===== config.mk =====
export PLATFORM = ihp-sg13g2
export DESIGN_NAME = led_pwm_flat
export DESIGN_NICKNAME = d
export VERILOG_FILES = /design/src/rtl/led_pwm_pkg.sv /design/src/rtl/wb_if.sv /design/src/rtl/led_pwm_channel.sv /design/src/rtl/led_pwm.sv /design/src/flat_wrapper.sv
export SDC_FILE = /design/constraint.sdc
export NUM_CORES = 1
export LEC_CHECK = 0
export BUFFER_PORTS_ARGS = -buffer_cell sg13g2_buf_4
export CAP_MARGIN = 10
export CORE_UTILIZATION = 60
export CTS_CLUSTER_DIAMETER = 120
export DETAILED_ROUTE_END_ITERATION = 8
export PLACE_DENSITY = 0.83
export SLEW_MARGIN = 20
export SYNTH_ARGS = -nofsm -noshare
export SYNTH_HDL_FRONTEND = slang
export SYNTH_HIERARCHICAL = 1
export SYNTH_SLANG_ARGS = --single-unit

===== constraint.sdc =====
create_clock -name clk -period 2.95 [get_ports clk]
set_clock_uncertainty 0.2 [all_clocks]
set_input_delay 0 -clock clk [delete_from_list [all_inputs] [get_ports clk]]
set_output_delay 0 -clock clk [all_outputs]
set_load 0.005 [all_outputs]

===== src/rtl/led_pwm_pkg.sv =====
// Shared types, register offsets and CH field layout for the LED controller.
package led_pwm_pkg;

    typedef enum logic [1:0] {
        LED_OFF   = 2'd0,
        LED_ON    = 2'd1,
        LED_PWM   = 2'd2,
        LED_BLINK = 2'd3
    } led_mode_e;

    localparam logic [7:0] LED_PRESCALE = 8'h00;
    localparam logic [7:0] LED_LEVEL    = 8'h04;
    localparam logic [7:0] LED_CH_BASE  = 8'h10;

    localparam int unsigned CH_MODE_LSB = 0;
    localparam int unsigned CH_DUTY_LSB = 8;
    localparam int unsigned CH_HALF_LSB = 16;

    function automatic logic [31:0] ch_word(led_mode_e mode, logic [7:0] duty, logic [7:0] half);
        logic [31:0] w;
        w = '0;
        w[CH_MODE_LSB +: 2] = mode;
        w[CH_DUTY_LSB +: 8] = duty;
        w[CH_HALF_LSB +: 8] = half;
        return w;
    endfunction

endpackage


===== src/rtl/wb_if.sv =====
// Wishbone pipelined bus bundle shared by the peripheral slaves.
interface wb_if (input logic clk);
    logic        rst;
    logic        cyc;
    logic        stb;
    logic        we;
    logic [31:0] adr;
    logic [31:0] dat_i;
    logic [31:0] dat_o;
    logic [3:0]  sel;
    logic        ack;
    logic        err;
    logic        stall;

    modport slave  (input clk, rst, cyc, stb, we, adr, dat_i, sel,
                    output dat_o, ack, err, stall);
    modport master (input clk, dat_o, ack, err, stall,
                    output rst, cyc, stb, we, adr, dat_i, sel);
endinterface


===== src/rtl/led_pwm_channel.sv =====
// One LED channel: blink counter/phase and the registered LED drive.
module led_pwm_channel
    import led_pwm_pkg::*;
(
    input  logic      clk,
    input  logic      rst_n,
    input  logic      tick,
    input  logic [7:0] pwm_cnt,
    input  led_mode_e mode,
    input  logic [7:0] duty,
    input  logic [7:0] half,
    input  logic      restart,
    output logic      led
);

    logic [7:0] cnt;
    logic [7:0] last;
    logic       phase;
    logic       nxt;

    // Half-period 0 is treated as 1 tick.
    always_comb last = (half == '0) ? '0 : half - 8'd1;

    always_comb begin
        nxt = 1'b0;
        case (mode)
            LED_OFF:   nxt = 1'b0;
            LED_ON:    nxt = 1'b1;
            LED_PWM:   nxt = (pwm_cnt < duty);
            LED_BLINK: nxt = phase;
            default:   nxt = 1'b0;
        endcase
    end

    always_ff @(posedge clk or negedge rst_n) begin
        if (!rst_n) begin
            cnt   <= '0;
            phase <= 1'b0;
            led   <= 1'b0;
        end else begin
            led <= nxt;
            if (restart) begin
                cnt   <= '0;
                phase <= 1'b1;
            end else if (tick) begin
                // >= keeps a shortened half-period from running the counter all the way round
                if (cnt >= last) begin
                    cnt   <= '0;
                    phase <= ~phase;
                end else begin
                    cnt <= cnt + 8'd1;
                end
            end
        end
    end

endmodule


===== src/rtl/led_pwm.sv =====
// Wishbone LED controller: register file, tick prescaler, shared PWM counter.
module led_pwm
    import led_pwm_pkg::*;
#(
    parameter int unsigned NCH = 4,
    parameter int unsigned PSW = 16
)(
    input  logic           clk,
    input  logic           rst_n,
    output logic [NCH-1:0] led,
    wb_if.slave            wb
);

    logic            valid;
    logic            wr;
    logic [5:0]      idx;
    logic [5:0]      ch_idx;
    logic            is_pre;
    logic            is_lvl;
    logic            is_ch;
    logic            hit;
    logic [31:0]     rdata;
    logic [NCH-1:0]  restart;

    logic [PSW-1:0]  prescale;
    logic [PSW-1:0]  psc_cnt;
    logic            tick;
    logic [7:0]      pwm_cnt;

    led_mode_e       mode_r [NCH];
    logic [7:0]      duty_r [NCH];
    logic [7:0]      half_r [NCH];

    logic            unused_ok;
    assign unused_ok = ^{wb.clk, wb.rst, wb.sel, wb.adr, wb.dat_i};
    assign wb.stall  = 1'b0;

    always_comb begin
        valid  = wb.cyc & wb.stb;
        wr     = valid & wb.we;
        idx    = wb.adr[7:2];
        ch_idx = idx - LED_CH_BASE[7:2];
        is_pre = (idx == LED_PRESCALE[7:2]);
        is_lvl = (idx == LED_LEVEL[7:2]);
        is_ch  = (idx >= LED_CH_BASE[7:2]) && (32'(ch_idx) < NCH);
        hit    = is_pre | is_lvl | is_ch;
    end

    always_comb begin
        rdata   = '0;
        restart = '0;
        if (is_pre) begin
            rdata[PSW-1:0] = prescale;
        end else if (is_lvl) begin
            rdata[NCH-1:0] = led;
        end
        for (int unsigned i = 0; i < NCH; i++) begin
            if (is_ch && 32'(ch_idx) == i) begin
                rdata      = ch_word(mode_r[i], duty_r[i], half_r[i]);
                restart[i] = wr;
            end
        end
    end

    assign tick = (psc_cnt == prescale);

    always_ff @(posedge clk or negedge rst_n) begin
        if (!rst_n) begin
            psc_cnt <= '0;
            pwm_cnt <= '0;
        end else begin
            // A PRESCALE write only restarts the count; it never adds a tick.
            if (tick || (wr && is_pre))
                psc_cnt <= '0;
            else
                psc_cnt <= psc_cnt + 1'b1;
            if (tick)
                pwm_cnt <= pwm_cnt + 8'd1;
        end
    end

    always_ff @(posedge clk or negedge rst_n) begin
        if (!rst_n) begin
            prescale <= '0;
            for (int unsigned i = 0; i < NCH; i++) begin
                mode_r[i] <= LED_OFF;
                duty_r[i] <= '0;
                half_r[i] <= '0;
            end
        end else begin
            if (wr && is_pre)
                prescale <= wb.dat_i[PSW-1:0];
            for (int unsigned i = 0; i < NCH; i++) begin
                if (restart[i]) begin
                    mode_r[i] <= led_mode_e'(wb.dat_i[CH_MODE_LSB +: 2]);
                    duty_r[i] <= wb.dat_i[CH_DUTY_LSB +: 8];
                    half_r[i] <= wb.dat_i[CH_HALF_LSB +: 8];
                end
            end
        end
    end

    always_ff @(posedge clk or negedge rst_n) begin
        if (!rst_n) begin
            wb.ack   <= 1'b0;
            wb.err   <= 1'b0;
            wb.dat_o <= '0;
        end else begin
            wb.ack   <= valid & hit;
            wb.err   <= valid & ~hit;
            wb.dat_o <= (valid && hit) ? rdata : '0;
        end
    end

    for (genvar g = 0; g < NCH; g++) begin : g_ch
        led_pwm_channel u_ch (
            .clk     (clk),
            .rst_n   (rst_n),
            .tick    (tick),
            .pwm_cnt (pwm_cnt),
            .mode    (mode_r[g]),
            .duty    (duty_r[g]),
            .half    (half_r[g]),
            .restart (restart[g]),
            .led     (led[g])
        );
    end

endmodule


===== src/flat_wrapper.sv =====
// flat-port wrapper written by rule: the top's interface ports become plain ports
module led_pwm_flat import led_pwm_pkg::*;
#(
    parameter int unsigned NCH = 4,
    parameter int unsigned PSW = 16
)
  (clk, rst_n, led, wb_rst, wb_cyc, wb_stb, wb_we, wb_adr, wb_dat_i, wb_sel, wb_dat_o, wb_ack, wb_err, wb_stall);
  wb_if wb_i (.clk(clk));
  input  logic clk;
  input  logic rst_n;
  output logic [NCH-1:0] led;
  input wire logic [$bits(wb_i.rst)-1:0] wb_rst;
  input wire logic [$bits(wb_i.cyc)-1:0] wb_cyc;
  input wire logic [$bits(wb_i.stb)-1:0] wb_stb;
  input wire logic [$bits(wb_i.we)-1:0] wb_we;
  input wire logic [$bits(wb_i.adr)-1:0] wb_adr;
  input wire logic [$bits(wb_i.dat_i)-1:0] wb_dat_i;
  input wire logic [$bits(wb_i.sel)-1:0] wb_sel;
  output wire logic [$bits(wb_i.dat_o)-1:0] wb_dat_o;
  output wire logic [$bits(wb_i.ack)-1:0] wb_ack;
  output wire logic [$bits(wb_i.err)-1:0] wb_err;
  output wire logic [$bits(wb_i.stall)-1:0] wb_stall;
  assign wb_i.rst = wb_rst;
  assign wb_i.cyc = wb_cyc;
  assign wb_i.stb = wb_stb;
  assign wb_i.we = wb_we;
  assign wb_i.adr = wb_adr;
  assign wb_i.dat_i = wb_dat_i;
  assign wb_i.sel = wb_sel;
  assign wb_dat_o = wb_i.dat_o;
  assign wb_ack = wb_i.ack;
  assign wb_err = wb_i.err;
  assign wb_stall = wb_i.stall;
  led_pwm #(.NCH(NCH), .PSW(PSW)) u_core (.clk(clk), .rst_n(rst_n), .led(led), .wb(wb_i));
endmodule

==> results by group, run 1 <==
Global routing
  • Largest net degree at the start of global routing: 17
  • Initial antenna violation count: 0
  • GRT Total Usage: 11.64%
  • Congestion Overflow GR: 0
  • Vias in the first global route: 8463
  • First-pass GRT wire length: around 59000 µm

STA
  • Pins over their slew limit: 0
  • Minimum clock period: between 2 and 3 ns
  • Setup tns final: 0 ns
  • Setup violations, final: 0
  • Slew margin rel.: 82.17%
  • Slew @ Worst Pin: approximately 0.45 ns
  • Max-fanout violation count: 1
  • RSZ-0062 raised after global routing: false
  • Fin crit share: between 90% and 100%
  • Setup ws final: 0.06841 ns
  • Final Hold Fails: 0
  • Fmax: ~350 MHz

Floorplan
  • Die Wd: around 210 µm
  • Starting Density: roughly three fifths
  • Die ar.: 0.04348 mm²
  • Row cnt: between 40 and 50
  • # Taps: 0
  • Core area: 0.02939 mm²
  • Chip height: roughly 210 µm
  • Ports: approximately 110

Cells and area
  • ANT cells: 0
  • Nets: roughly 1300
  • Area Overhead vs Synth: 19.21%
  • Fillcell total: ~1200
  • Post-layout util: around three quarters
  • Share of cells above drive strength 1: 10.72%

Setup path
  • Reg2Reg Launch Point: u_core/psc_cnt[8]
  • Levels on crit path: 10
  • Peak fanout along the critical path: 8
  • CP Cell Sequence: dlygate4sd3_1 -> buf_4 -> or3_1 -> dlygate4sd3_1 -> nor2_2 -> nand4_1 -> dlygate4sd3_1 -> nor3_2 -> mux2_1 -> dlygate4sd3_1
  • Critical path type: in -> reg
  • Crit path launch type: input port
  • Cell repeated most along the worst path: dlygate4sd3_1
  • Crit end category: flip-flop
  • Critical R2R Capture: u_core/g_ch[1].u_ch/cnt[5]
  • Worst R2R Setup Slack: between 0.7 and 0.8 ns
  • Worst Path Buf+Inv: 5
  • Arrival time at the worst endpoint: 2.94 ns
  • CP max stage cell: dlygate4sd3_1
  • Worst Path Required: 3.01 ns
  • Delay-heaviest family, CP: buffers and inverters
  • CP max stage delay: around 0.49 ns
  • Reg2Reg Depth: 10

Placement
  • Port Buffers: between 60 and 70
  • Worst slack, placed: between 0.8 and 0.9 ns
  • Post-detail-place hpwl: 25160 µm
  • Final GP Congestion: roughly 0.46

Drt
  • Uppermost layer routed: Metal5
  • Antenna Violating Nets Remaining: 0
  • Metal4 WL: around 2600 µm
  • Pre-Repair DR Iteration Count: 5
  • Wl on Metal2: 19970 µm
  • Metal3 wire len: between 15000 and 20000 µm
  • DR vias: between 8000 and 9000
  • DRC errors left: 0
  • Via density: slightly above 7
  • Post-Route WL: roughly 38000 µm
  • Initial DRC count: about 650
  • DR WL/cell: around 31 µm

Synthesis
  • Post-synth top area share: approximately half
  • Post-Synthesis Cells: slightly above 1000
  • Synth area leaders: dfrbpq_1 (48%), mux2_1 (11%), o21ai_1 (3.6%)
  • Sequential area share after synthesis: 48.28%
  • Count leader, synth: dfrbpq_1
  • Synth area leader: dfrbpq_1
  • Most common library cells after synthesis: dfrbpq_1 (178), mux2_1 (106), inv_1 (90)
  • Yosys cell types: 36
  • Synth Warn #: 8
  • Main flop type after synthesis: dfrbpq_1
  • Mean post-synth cell area: approximately 18 µm²
  • Yosys reg bits: 178
  • Cell Area, Synth: between 0.015 and 0.02 mm²

Worst hold path
  • Hold depth: 3
  • Min-Delay Startpoint: wb_dat_i[12]
  • Worst min path class: in -> reg
  • Hold EP: u_core/duty_r[12]

Clocking
  • Clock Latency Late Sink: 0.38 ns
  • Max clock buf depth: 3
  • Clock buffer count from CTS: 49
  • CTS HTree Levels: 5
  • Clk pin slew, worst setup/hold paths: approximately 0.030 ns
  • CTS sink count: 178
  • CTS Root Cell: buf_8
  • CTS tree: done

Power and ir drop
  • Worst vdd ir: roughly 4500 µV
  • Leak pwr: around 670 nW
  • Pwr dens: approximately 330 mW/mm²

Run status
  • Failing checks: fanout limit
  • Status: finished with violations

Flow run
  • Number of max-cap violations: 0
[report_power, final]
group / switching (mW) / internal [mW]
Sequential: 0.181 / 3.56
Clock: 0.809 / 1.62
Combinational: 0.439 / 0.388
Total: 1.43 / 5.57
[per-stage QoR]
stage                     power [mW]  hold slack [ns]  cells  cell area, µm²
after floorplan                4.284          -0.1030   1028           18120
after global placement         4.467        -0.003244   1108           18990
after detailed placement       4.504        -0.001772   1108           18990
after CTS                      6.949         0.001137   1219           21360
after global routing           7.200        -0.001663   1231           21540
final                          7.003          0.02955   1231           21540
[routing by layer]
metal   track usage [%]  vias up
Metal3            17.12      443
Metal5                0        -
Metal1                -     4164
Metal4           0.7563        9
Metal2            30.13     4080
[tightest hold or removal path, cell delays in order]
cell	delay (ns)
dlygate4sd3_1	0.36
buf_4	0.09
mux2_1	0.11
[cell type report]
cell class / count / area (µm²) / area share (%)
Multi-Input combinational cell: 695 / 8275 / 38.43
Timing Repair Buffer: 196 / 2402 / 11.16
Sequential cell: 178 / 8720 / 40.49
Inverter: 90 / 491.7 / 2.283
Clock buffer: 49 / 1504 / 6.985
Clock inverter: 14 / 76.20 / 0.3539
Tie cell: 9 / 65.32 / 0.3033
[state kept, by name, indices dropped and copies added (netlist names)]
signal	flops
u_core/mode_r	8
u_core/wb.err	1
u_core/pwm_cnt	8
u_core/prescale	16
u_core/g_ch.u_ch/phase	4
u_core/half_r	32
u_core/wb.dat_o	24
u_core/duty_r	32
u_core/g_ch.u_ch/led	4
u_core/wb.ack	1
u_core/g_ch.u_ch/cnt	32
u_core/psc_cnt	16
[timing repair]
action,CTS,global route
setup buffers,0,5
endpoints found under the setup margin,0,27
resized for setup,0,3
hold buffers,48,7
hold endpoints to repair,160,13
[cell usage in the layout, fill, tap and decap left out, types with 2 or more instances in the layout]
cell type and n:
inv_1 103, or3_1 14, buf_8 34, tielo 9
buf_16 16, mux4_1 13, dlygate4sd3_1 55, nor3_2 6
and3_1 12, dfrbpq_1 178, a21o_1 28, nand3b_1 12
or2_1 8, nor3_1 35, and2_1 19, nand3_1 20
buf_4 64, xnor2_1 29, or3_2 4, a21oi_1 29
mux2_1 106, buf_1 76, o21ai_1 72, nor4_1 6
xor2_1 10, nand2_1 40, or4_1 4, and2_2 4
nor2b_1 30, a22oi_1 39, nor2_1 70, nand4_1 25
a221oi_1 24, nand2b_1 31, and4_1 2
[worst max path at each step]
stage	startpoint	to	slack, ns
floorplan	wb_adr[5]	u_core/g_ch[0].u_ch/cnt[5]	1.25
global placement	wb_adr[5]	u_core/g_ch[1].u_ch/phase	0.90
detailed placement	u_core/psc_cnt[4]	u_core/g_ch[1].u_ch/cnt[5]	0.86
CTS	wb_adr[7]	u_core/g_ch[1].u_ch/phase	0.07
global route	wb_adr[7]	u_core/g_ch[0].u_ch/cnt[2]	0.03
finish	wb_adr[7]	u_core/duty_r[14]	0.07
[cell families after synthesis]
logic type	Yosys count	synth area share, %
and+or+nand+nor	345	17.91
muxes	119	13.39
other	1	0.04018
AOI/OAI and AO/OA	192	11.31
xor gates and xnor gates	39	3.134
DFF	178	48.28
buffers and inverters	146	5.937
No activity file was read; power rests on OpenSTA's default activity.
==> inputs of run 2 (changes only) <==
Settings changed: CORE_MARGIN set to 20, CORE_UTILIZATION 60 to 54, PLACE_DENSITY 0.83 to 0.79.
Clock period 2.95 ns to 2.4 ns, I/O delays scaled along.
==> results by group, run 2 (synthesis gave the netlist of run 1 again) <==
Run status
  • Status: finished with violations
  • Failing checks: fanout limit

Setup path
  • Levels on crit path: 10
  • Reg2Reg Depth: 7
  • Reg2Reg Launch Point: u_core/half_r[1]
  • Critical R2R Capture: u_core/g_ch[3].u_ch/phase
  • CP max stage delay: ~0.50 ns
  • Peak fanout along the critical path: 8
  • Crit end category: flip-flop
  • CP max stage cell: dlygate4sd3_1
  • Crit path launch type: input port
  • Worst Path Buf+Inv: 5
  • Delay-heaviest family, CP: buffers and inverters
  • Cell repeated most along the worst path: dlygate4sd3_1
  • Critical path type: in -> reg
  • Worst Path Required: between 2 and 2.5 ns
  • Arrival time at the worst endpoint: 2.37 ns
  • CP Cell Sequence: dlygate4sd3_1 -> buf_4 -> or3_1 -> dlygate4sd3_1 -> nor4_2 -> nand4_1 -> dlygate4sd3_1 -> nand2b_1 -> buf_1 -> nor2_1
  • Worst R2R Setup Slack: 0.36 ns

STA
  • Fmax: between 400 and 500 MHz
  • Fin crit share: approximately 97%
  • Setup violations, final: 0
  • Final Hold Fails: 0
  • Max-fanout violation count: 1
  • Setup tns final: 0 ns
  • RSZ-0062 raised after global routing: false
  • Slew @ Worst Pin: approximately 0.42 ns
  • Minimum clock period: 2.325 ns
  • Setup ws final: ~0.075 ns
  • Slew margin rel.: between 80 and 90%
  • Pins over their slew limit: 0

Drt
  • Metal3 wire len: about 15000 µm
  • Post-Route WL: 35750 µm
  • Pre-Repair DR Iteration Count: 5
  • DR vias: 8234
  • Antenna Violating Nets Remaining: 0
  • Metal4 WL: ~1500 µm
  • DR WL/cell: 28.92 µm
  • Wl on Metal2: 18870 µm
  • Initial DRC count: 544
  • Via density: between 6 and 7
  • DRC errors left: 0

Power and ir drop
  • Leak pwr: between 800 and 900 nW
  • Pwr dens: 396.9 mW/mm²
  • Switching share of power: 20.08%
  • Cell Int Power: between 6 and 7 mW
  • Switching power: 1.722 mW
  • Worst vdd ir: a little under 7000 µV
  • Combinational power share: between 10% and 20%
  • Seq pwr share: 53.5%
  • Clock Power Share: between 30% and 40%

Placement
  • Cell Area, Placed: 0.01902 mm²
  • Port Buffers: 64
  • Post-detail-place hpwl: 25010 µm
  • Worst slack, placed: ~0.36 ns
  • Final GP Congestion: around 0.47

Floorplan
  • Ports: about 110
  • Die Wd: between 200 and 250 µm
  • Core area: 0.03241 mm²
  • Die ar.: 0.04968 mm²
  • Row cnt: 47
  • Chip height: 222.9 µm
  • Starting Density: 55.74%
  • # Taps: 0

Clocking
  • Clk pin slew, worst setup/hold paths: about 0.03 ns
  • CTS HTree Levels: 5
  • CTS Root Cell: buf_8
  • Max clock buf depth: 3
  • Clock buffer count from CTS: just under 50
  • CTS sink count: approximately 180
  • Clock Latency Late Sink: about 0.38 ns
  • CTS tree: done

Global routing
  • Congestion Overflow GR: 0
  • Largest net degree at the start of global routing: 17
  • GRT Total Usage: under 10%
  • First-pass GRT wire length: 56160 µm
  • Vias in the first global route: between 8000 and 9000
  • Initial antenna violation count: 0

Cells and area
  • Nets: 1298
  • Top Registers: u_core/duty_r x32, u_core/g_ch.u_ch/cnt x32, u_core/half_r x32
  • Final Cell Area: 0.02161 mm²
  • Most frequent cells in the layout: dfrbpq_1 (178), mux2_1 (106), inv_1 (104), buf_1 (75), o21ai_1 (72)
  • Area Overhead vs Synth: 19.63%
  • Share of cells above drive strength 1: between 10% and 20%
  • ANT cells: 0
  • Most common cell after layout, fill and taps aside: dfrbpq_1

Flow run
  • Number of max-cap violations: 0

Worst hold path
  • Worst min path class: in -> async
==> run 2: worst max-delay path by stage <==
stage                                      end  slack, ns      start
global placement    u_core/g_ch[0].u_ch/cnt[2]       0.38  wb_adr[5]
detailed placement   u_core/g_ch[0].u_ch/phase       0.36  wb_adr[5]
global route        u_core/g_ch[0].u_ch/cnt[4]       0.02  wb_adr[6]
finish                       u_core/psc_cnt[7]       0.08  wb_adr[5]
CTS                          u_core/psc_cnt[7]       0.02  wb_adr[6]
floorplan           u_core/g_ch[0].u_ch/cnt[5]       0.70  wb_adr[5]
==> run 2: power groups by stage <==
| stage | sequential [mW] | clock, mW | combinational, mW |
|---|---|---|---|
| final | 4.59 | 2.99 | 0.998 |
| after global routing | 4.62 | 3.13 | 1.10 |
| after CTS | 4.59 | 2.99 | 0.973 |
| after detailed placement | 4.63 | 0 | 0.910 |
| after global placement | 4.61 | 0 | 0.882 |
| after floorplan | 4.57 | 0 | 0.700 |
==> run 2: metal layers <==
metal	vias up	share of wire (%)	GRT usage [%]
Metal1	4153	-	-
Metal2	3826	53	24.63
Metal3	253	43	14.75
Metal5	-	0.028	0
Metal4	2	4.1	0.2408
==> run 2: area by class of cell <==
cell class | count | area (µm²)
fillers | 1429 | 10800
repair buffers | 201 | 2478
multi-input cells | 695 | 8275
clock buffers | 49 | 1504
inverters | 90 | 489.9
tie cells | 9 | 65.32
flip-flops and latches | 178 | 8720
clock inverters | 14 | 76.20
==> run 2: repair_timing <==
action	in CTS	in global routing
setup endpoints to repair	0	25
hold buffers	59	0
hold endpoints to repair	144	0
resized for setup	0	2
setup buffers	0	3
==> run 2: through the flow <==
stage	hold WS (ns)	total power, mW	utilization (%)	cells
finish	0.02126	8.577	66.69	1236
detailed placement	-0.004471	5.537	58.68	1111
CTS	0.0004143	8.552	66.53	1233
global route	0.006145	8.852	66.69	1236
global placement	-0.002006	5.495	58.68	1111
floorplan	-0.1030	5.265	-	1028
==> inputs of run 3 (changes only) <==
Settings changed: CORE_ASPECT_RATIO set to 1.75, CORE_UTILIZATION 54 to 53, PLACE_DENSITY 0.79 to 0.78, SYNTH_HIERARCHICAL 1 to not set.
==> results by group, run 3 <==
Clocking
  • CTS tree: done
  • Clock Latency Late Sink: roughly 0.38 ns
  • CTS sink count: roughly 180
  • Max clock buf depth: 3
  • CTS HTree Levels: 5
  • Clock buffer count from CTS: 49
  • Clk pin slew, worst setup/hold paths: ~0.030 ns
  • CTS Root Cell: buf_8

Synthesis
  • Post-Synthesis Cells: 1042
  • Synth area leaders: dfrbpq_1 (49%), mux2_1 (8.2%), nand2_1 (3.7%)
  • Cell Area, Synth: 0.01763 mm²
  • Yosys cell types: 39
  • Synth area leader: dfrbpq_1
  • Post-synth top area share: approximately 50%
  • Synth Warn #: 1
  • Most common library cells after synthesis: dfrbpq_1 (178), nand2_1 (89), buf_1 (80), mux2_1 (80), nor2_1 (80)
  • Main flop type after synthesis: dfrbpq_1
  • Count leader, synth: dfrbpq_1
  • Mean post-synth cell area: ~17 µm²
  • Yosys reg bits: 178
  • Sequential area share after synthesis: slightly below 50%

Power and ir drop
  • Design Power: 8.886 mW
  • Pwr dens: roughly 420 mW/mm²
  • Worst vdd ir: slightly below 10000 µV
  • Leak pwr: between 800 and 900 nW

Setup path
  • Delay-heaviest family, CP: buffers and inverters
  • CP Cell Sequence: dlygate4sd3_1 -> buf_4 -> nand2_1 -> dlygate4sd3_1 -> nor3_1 -> dlygate4sd3_1 -> and2_1 -> buf_4 -> buf_1 -> mux2_1
  • Critical path type: in -> reg
  • Crit end category: flip-flop
  • Cell repeated most along the worst path: dlygate4sd3_1
  • Worst Path Required: 2.45 ns
  • Crit path launch type: input port
  • Arrival time at the worst endpoint: around 2.3 ns
  • Worst Path Buf+Inv: 6
  • CP max stage delay: a little over 0.4 ns
  • Peak fanout along the critical path: 8
  • CP max stage cell: dlygate4sd3_1

Floorplan
  • Die Wd: 177.9 µm
  • Core area: ~0.033 mm²
  • Starting Density: a little over half
  • Row cnt: between 60 and 70
  • Chip height: 281.3 µm
  • Ports: between 100 and 150
  • Die ar.: about 0.050 mm²
  • # Taps: 0

STA
  • Fmax: between 400 and 500 MHz
  • Slew margin rel.: a little under nine tenths
  • Slew @ Worst Pin: around 0.37 ns
  • RSZ-0062 raised after global routing: false
  • Minimum clock period: ~2.2 ns
  • Setup violations, final: 0
  • Setup tns final: 0 ns
  • Setup ws final: between 0.15 and 0.2 ns
  • Fin crit share: ~94%
  • Pins over their slew limit: 0
  • Max-fanout violation count: 1
  • Final Hold Fails: 0

Placement
  • Final GP Congestion: about 0.49
  • Cell Area, Placed: roughly 0.018 mm²
  • Worst slack, placed: approximately 0.32 ns
  • Post-detail-place hpwl: roughly 27000 µm
  • Port Buffers: 64

Global routing
  • Largest net degree at the start of global routing: 17
  • Initial antenna violation count: 0
  • First-pass GRT wire length: between 50000 and 60000 µm
  • GRT Total Usage: 9.932%
  • Congestion Overflow GR: 0
  • Vias in the first global route: approximately 8000

Cells and area
  • Most common cell after layout, fill and taps aside: dfrbpq_1
  • Top Registers: u_core.duty_r x32, u_core.g_ch.u_ch.cnt x32, u_core.half_r x32
  • Area Overhead vs Synth: 19.22%
  • Post-layout util: about 64%
  • Final Cell Area: roughly 0.021 mm²
  • ANT cells: 0
  • Share of cells above drive strength 1: a little over a tenth
  • Most frequent cells in the layout: dfrbpq_1 (178), nand2_1 (89), nor2_1 (80), mux2_1 (80), buf_1 (78)
  • Nets: between 1000 and 1500

Worst hold path
  • Worst min path class: in -> reg

Drt
  • Via density: between 6 and 7
  • DR vias: ~8400
  • Antenna Violating Nets Remaining: 0
  • DR WL/cell: 30.11 µm
  • DRC errors left: 0
  • Pre-Repair DR Iteration Count: 5
  • Initial DRC count: ~600
  • Post-Route WL: between 30000 and 40000 µm
  • Metal3 wire len: roughly 13000 µm
  • Metal4 WL: between 2000 and 2500 µm
  • Uppermost layer routed: Metal5
  • Wl on Metal2: around 21000 µm

Flow run
  • Number of max-cap violations: 0

Run status
  • Failing checks: fanout limit
  • Status: finished with violations
-- run 3: timing repair --
item / CTS / global route
resized for setup: 0 / 0
hold buffers: 56 / 4
setup buffers: 0 / 0
hold endpoints to repair: 134 / 9
-- run 3: area by class of cell --
type | instances | area [µm²]
clock buffers | 49 | 1504
flip-flops and latches | 178 | 8720
multi-input cells | 730 | 7889
tie cells | 9 | 65.32
repair buffers | 208 | 2540
clock inverters | 14 | 76.20
fillers | 1592 | 11680
inverters | 40 | 219.5
-- run 3: metrics by stage --
| stage | std cells | hold slack [ns] |
|---|---|---|
| CTS | 1224 | 0.001172 |
| finish | 1228 | 0.02165 |
| global placement | 1105 | -0.02740 |
| floorplan | 1050 | -0.1044 |
| global route | 1228 | 0.003638 |
| detailed placement | 1105 | -0.02016 |
-- run 3: worst register-to-register path: cells and delay by family (launching register included) --
family	cells	stage delay [ns]
simple gates	4	0.57
buf+inv	2	0.24
flops	1	0.25
compound gates	4	0.73
-- run 3: logic make-up (layout without fill, tap and decap cells) --
family,Yosys count,after routing,share of synthesized area (%)
buf+inv,133,311,5.734
other cells,1,9,0.04118
xor+xnor,57,57,4.694
compound gates,200,200,11.98
simple gates,392,392,19.72
mux,81,81,8.349
flops,178,178,49.47
-- run 3: where the power goes --
part | internal, mW | switching, mW | total, mW
combinational | 0.526 | 0.631 | 1.16
clock | 1.99 | 0.972 | 2.97
sequential | 4.47 | 0.295 | 4.76
-- run 3: worst paths after layout --
kind                                       startpoint                         end  slack (ns)  depth (start not counted)
max                                         wb_adr[2]           u_core.duty_r[21]        0.16                         10
min                                      wb_dat_i[22]            u_core.half_r[6]        0.02                          3
max reg2reg                         u_core.half_r[18]  u_core.g_ch[1].u_ch.cnt[4]        0.30                         10
min reg2reg                u_core.g_ch[0].u_ch.cnt[6]  u_core.g_ch[0].u_ch.cnt[6]        0.08                          2
max in group asynchronous                       rst_n  u_core.g_ch[2].u_ch.cnt[5]        1.21                          5
min in group asynchronous                       rst_n          u_core.wb.dat_o[7]        0.03                          2
-- run 3: metal layers --
metal / vias to the layer above / global-route usage, %
Metal4: 4 / 0.4860
Metal5: - / 0
Metal2: 3884 / 28.77
Metal1: 4094 / -
Metal3: 386 / 12.26
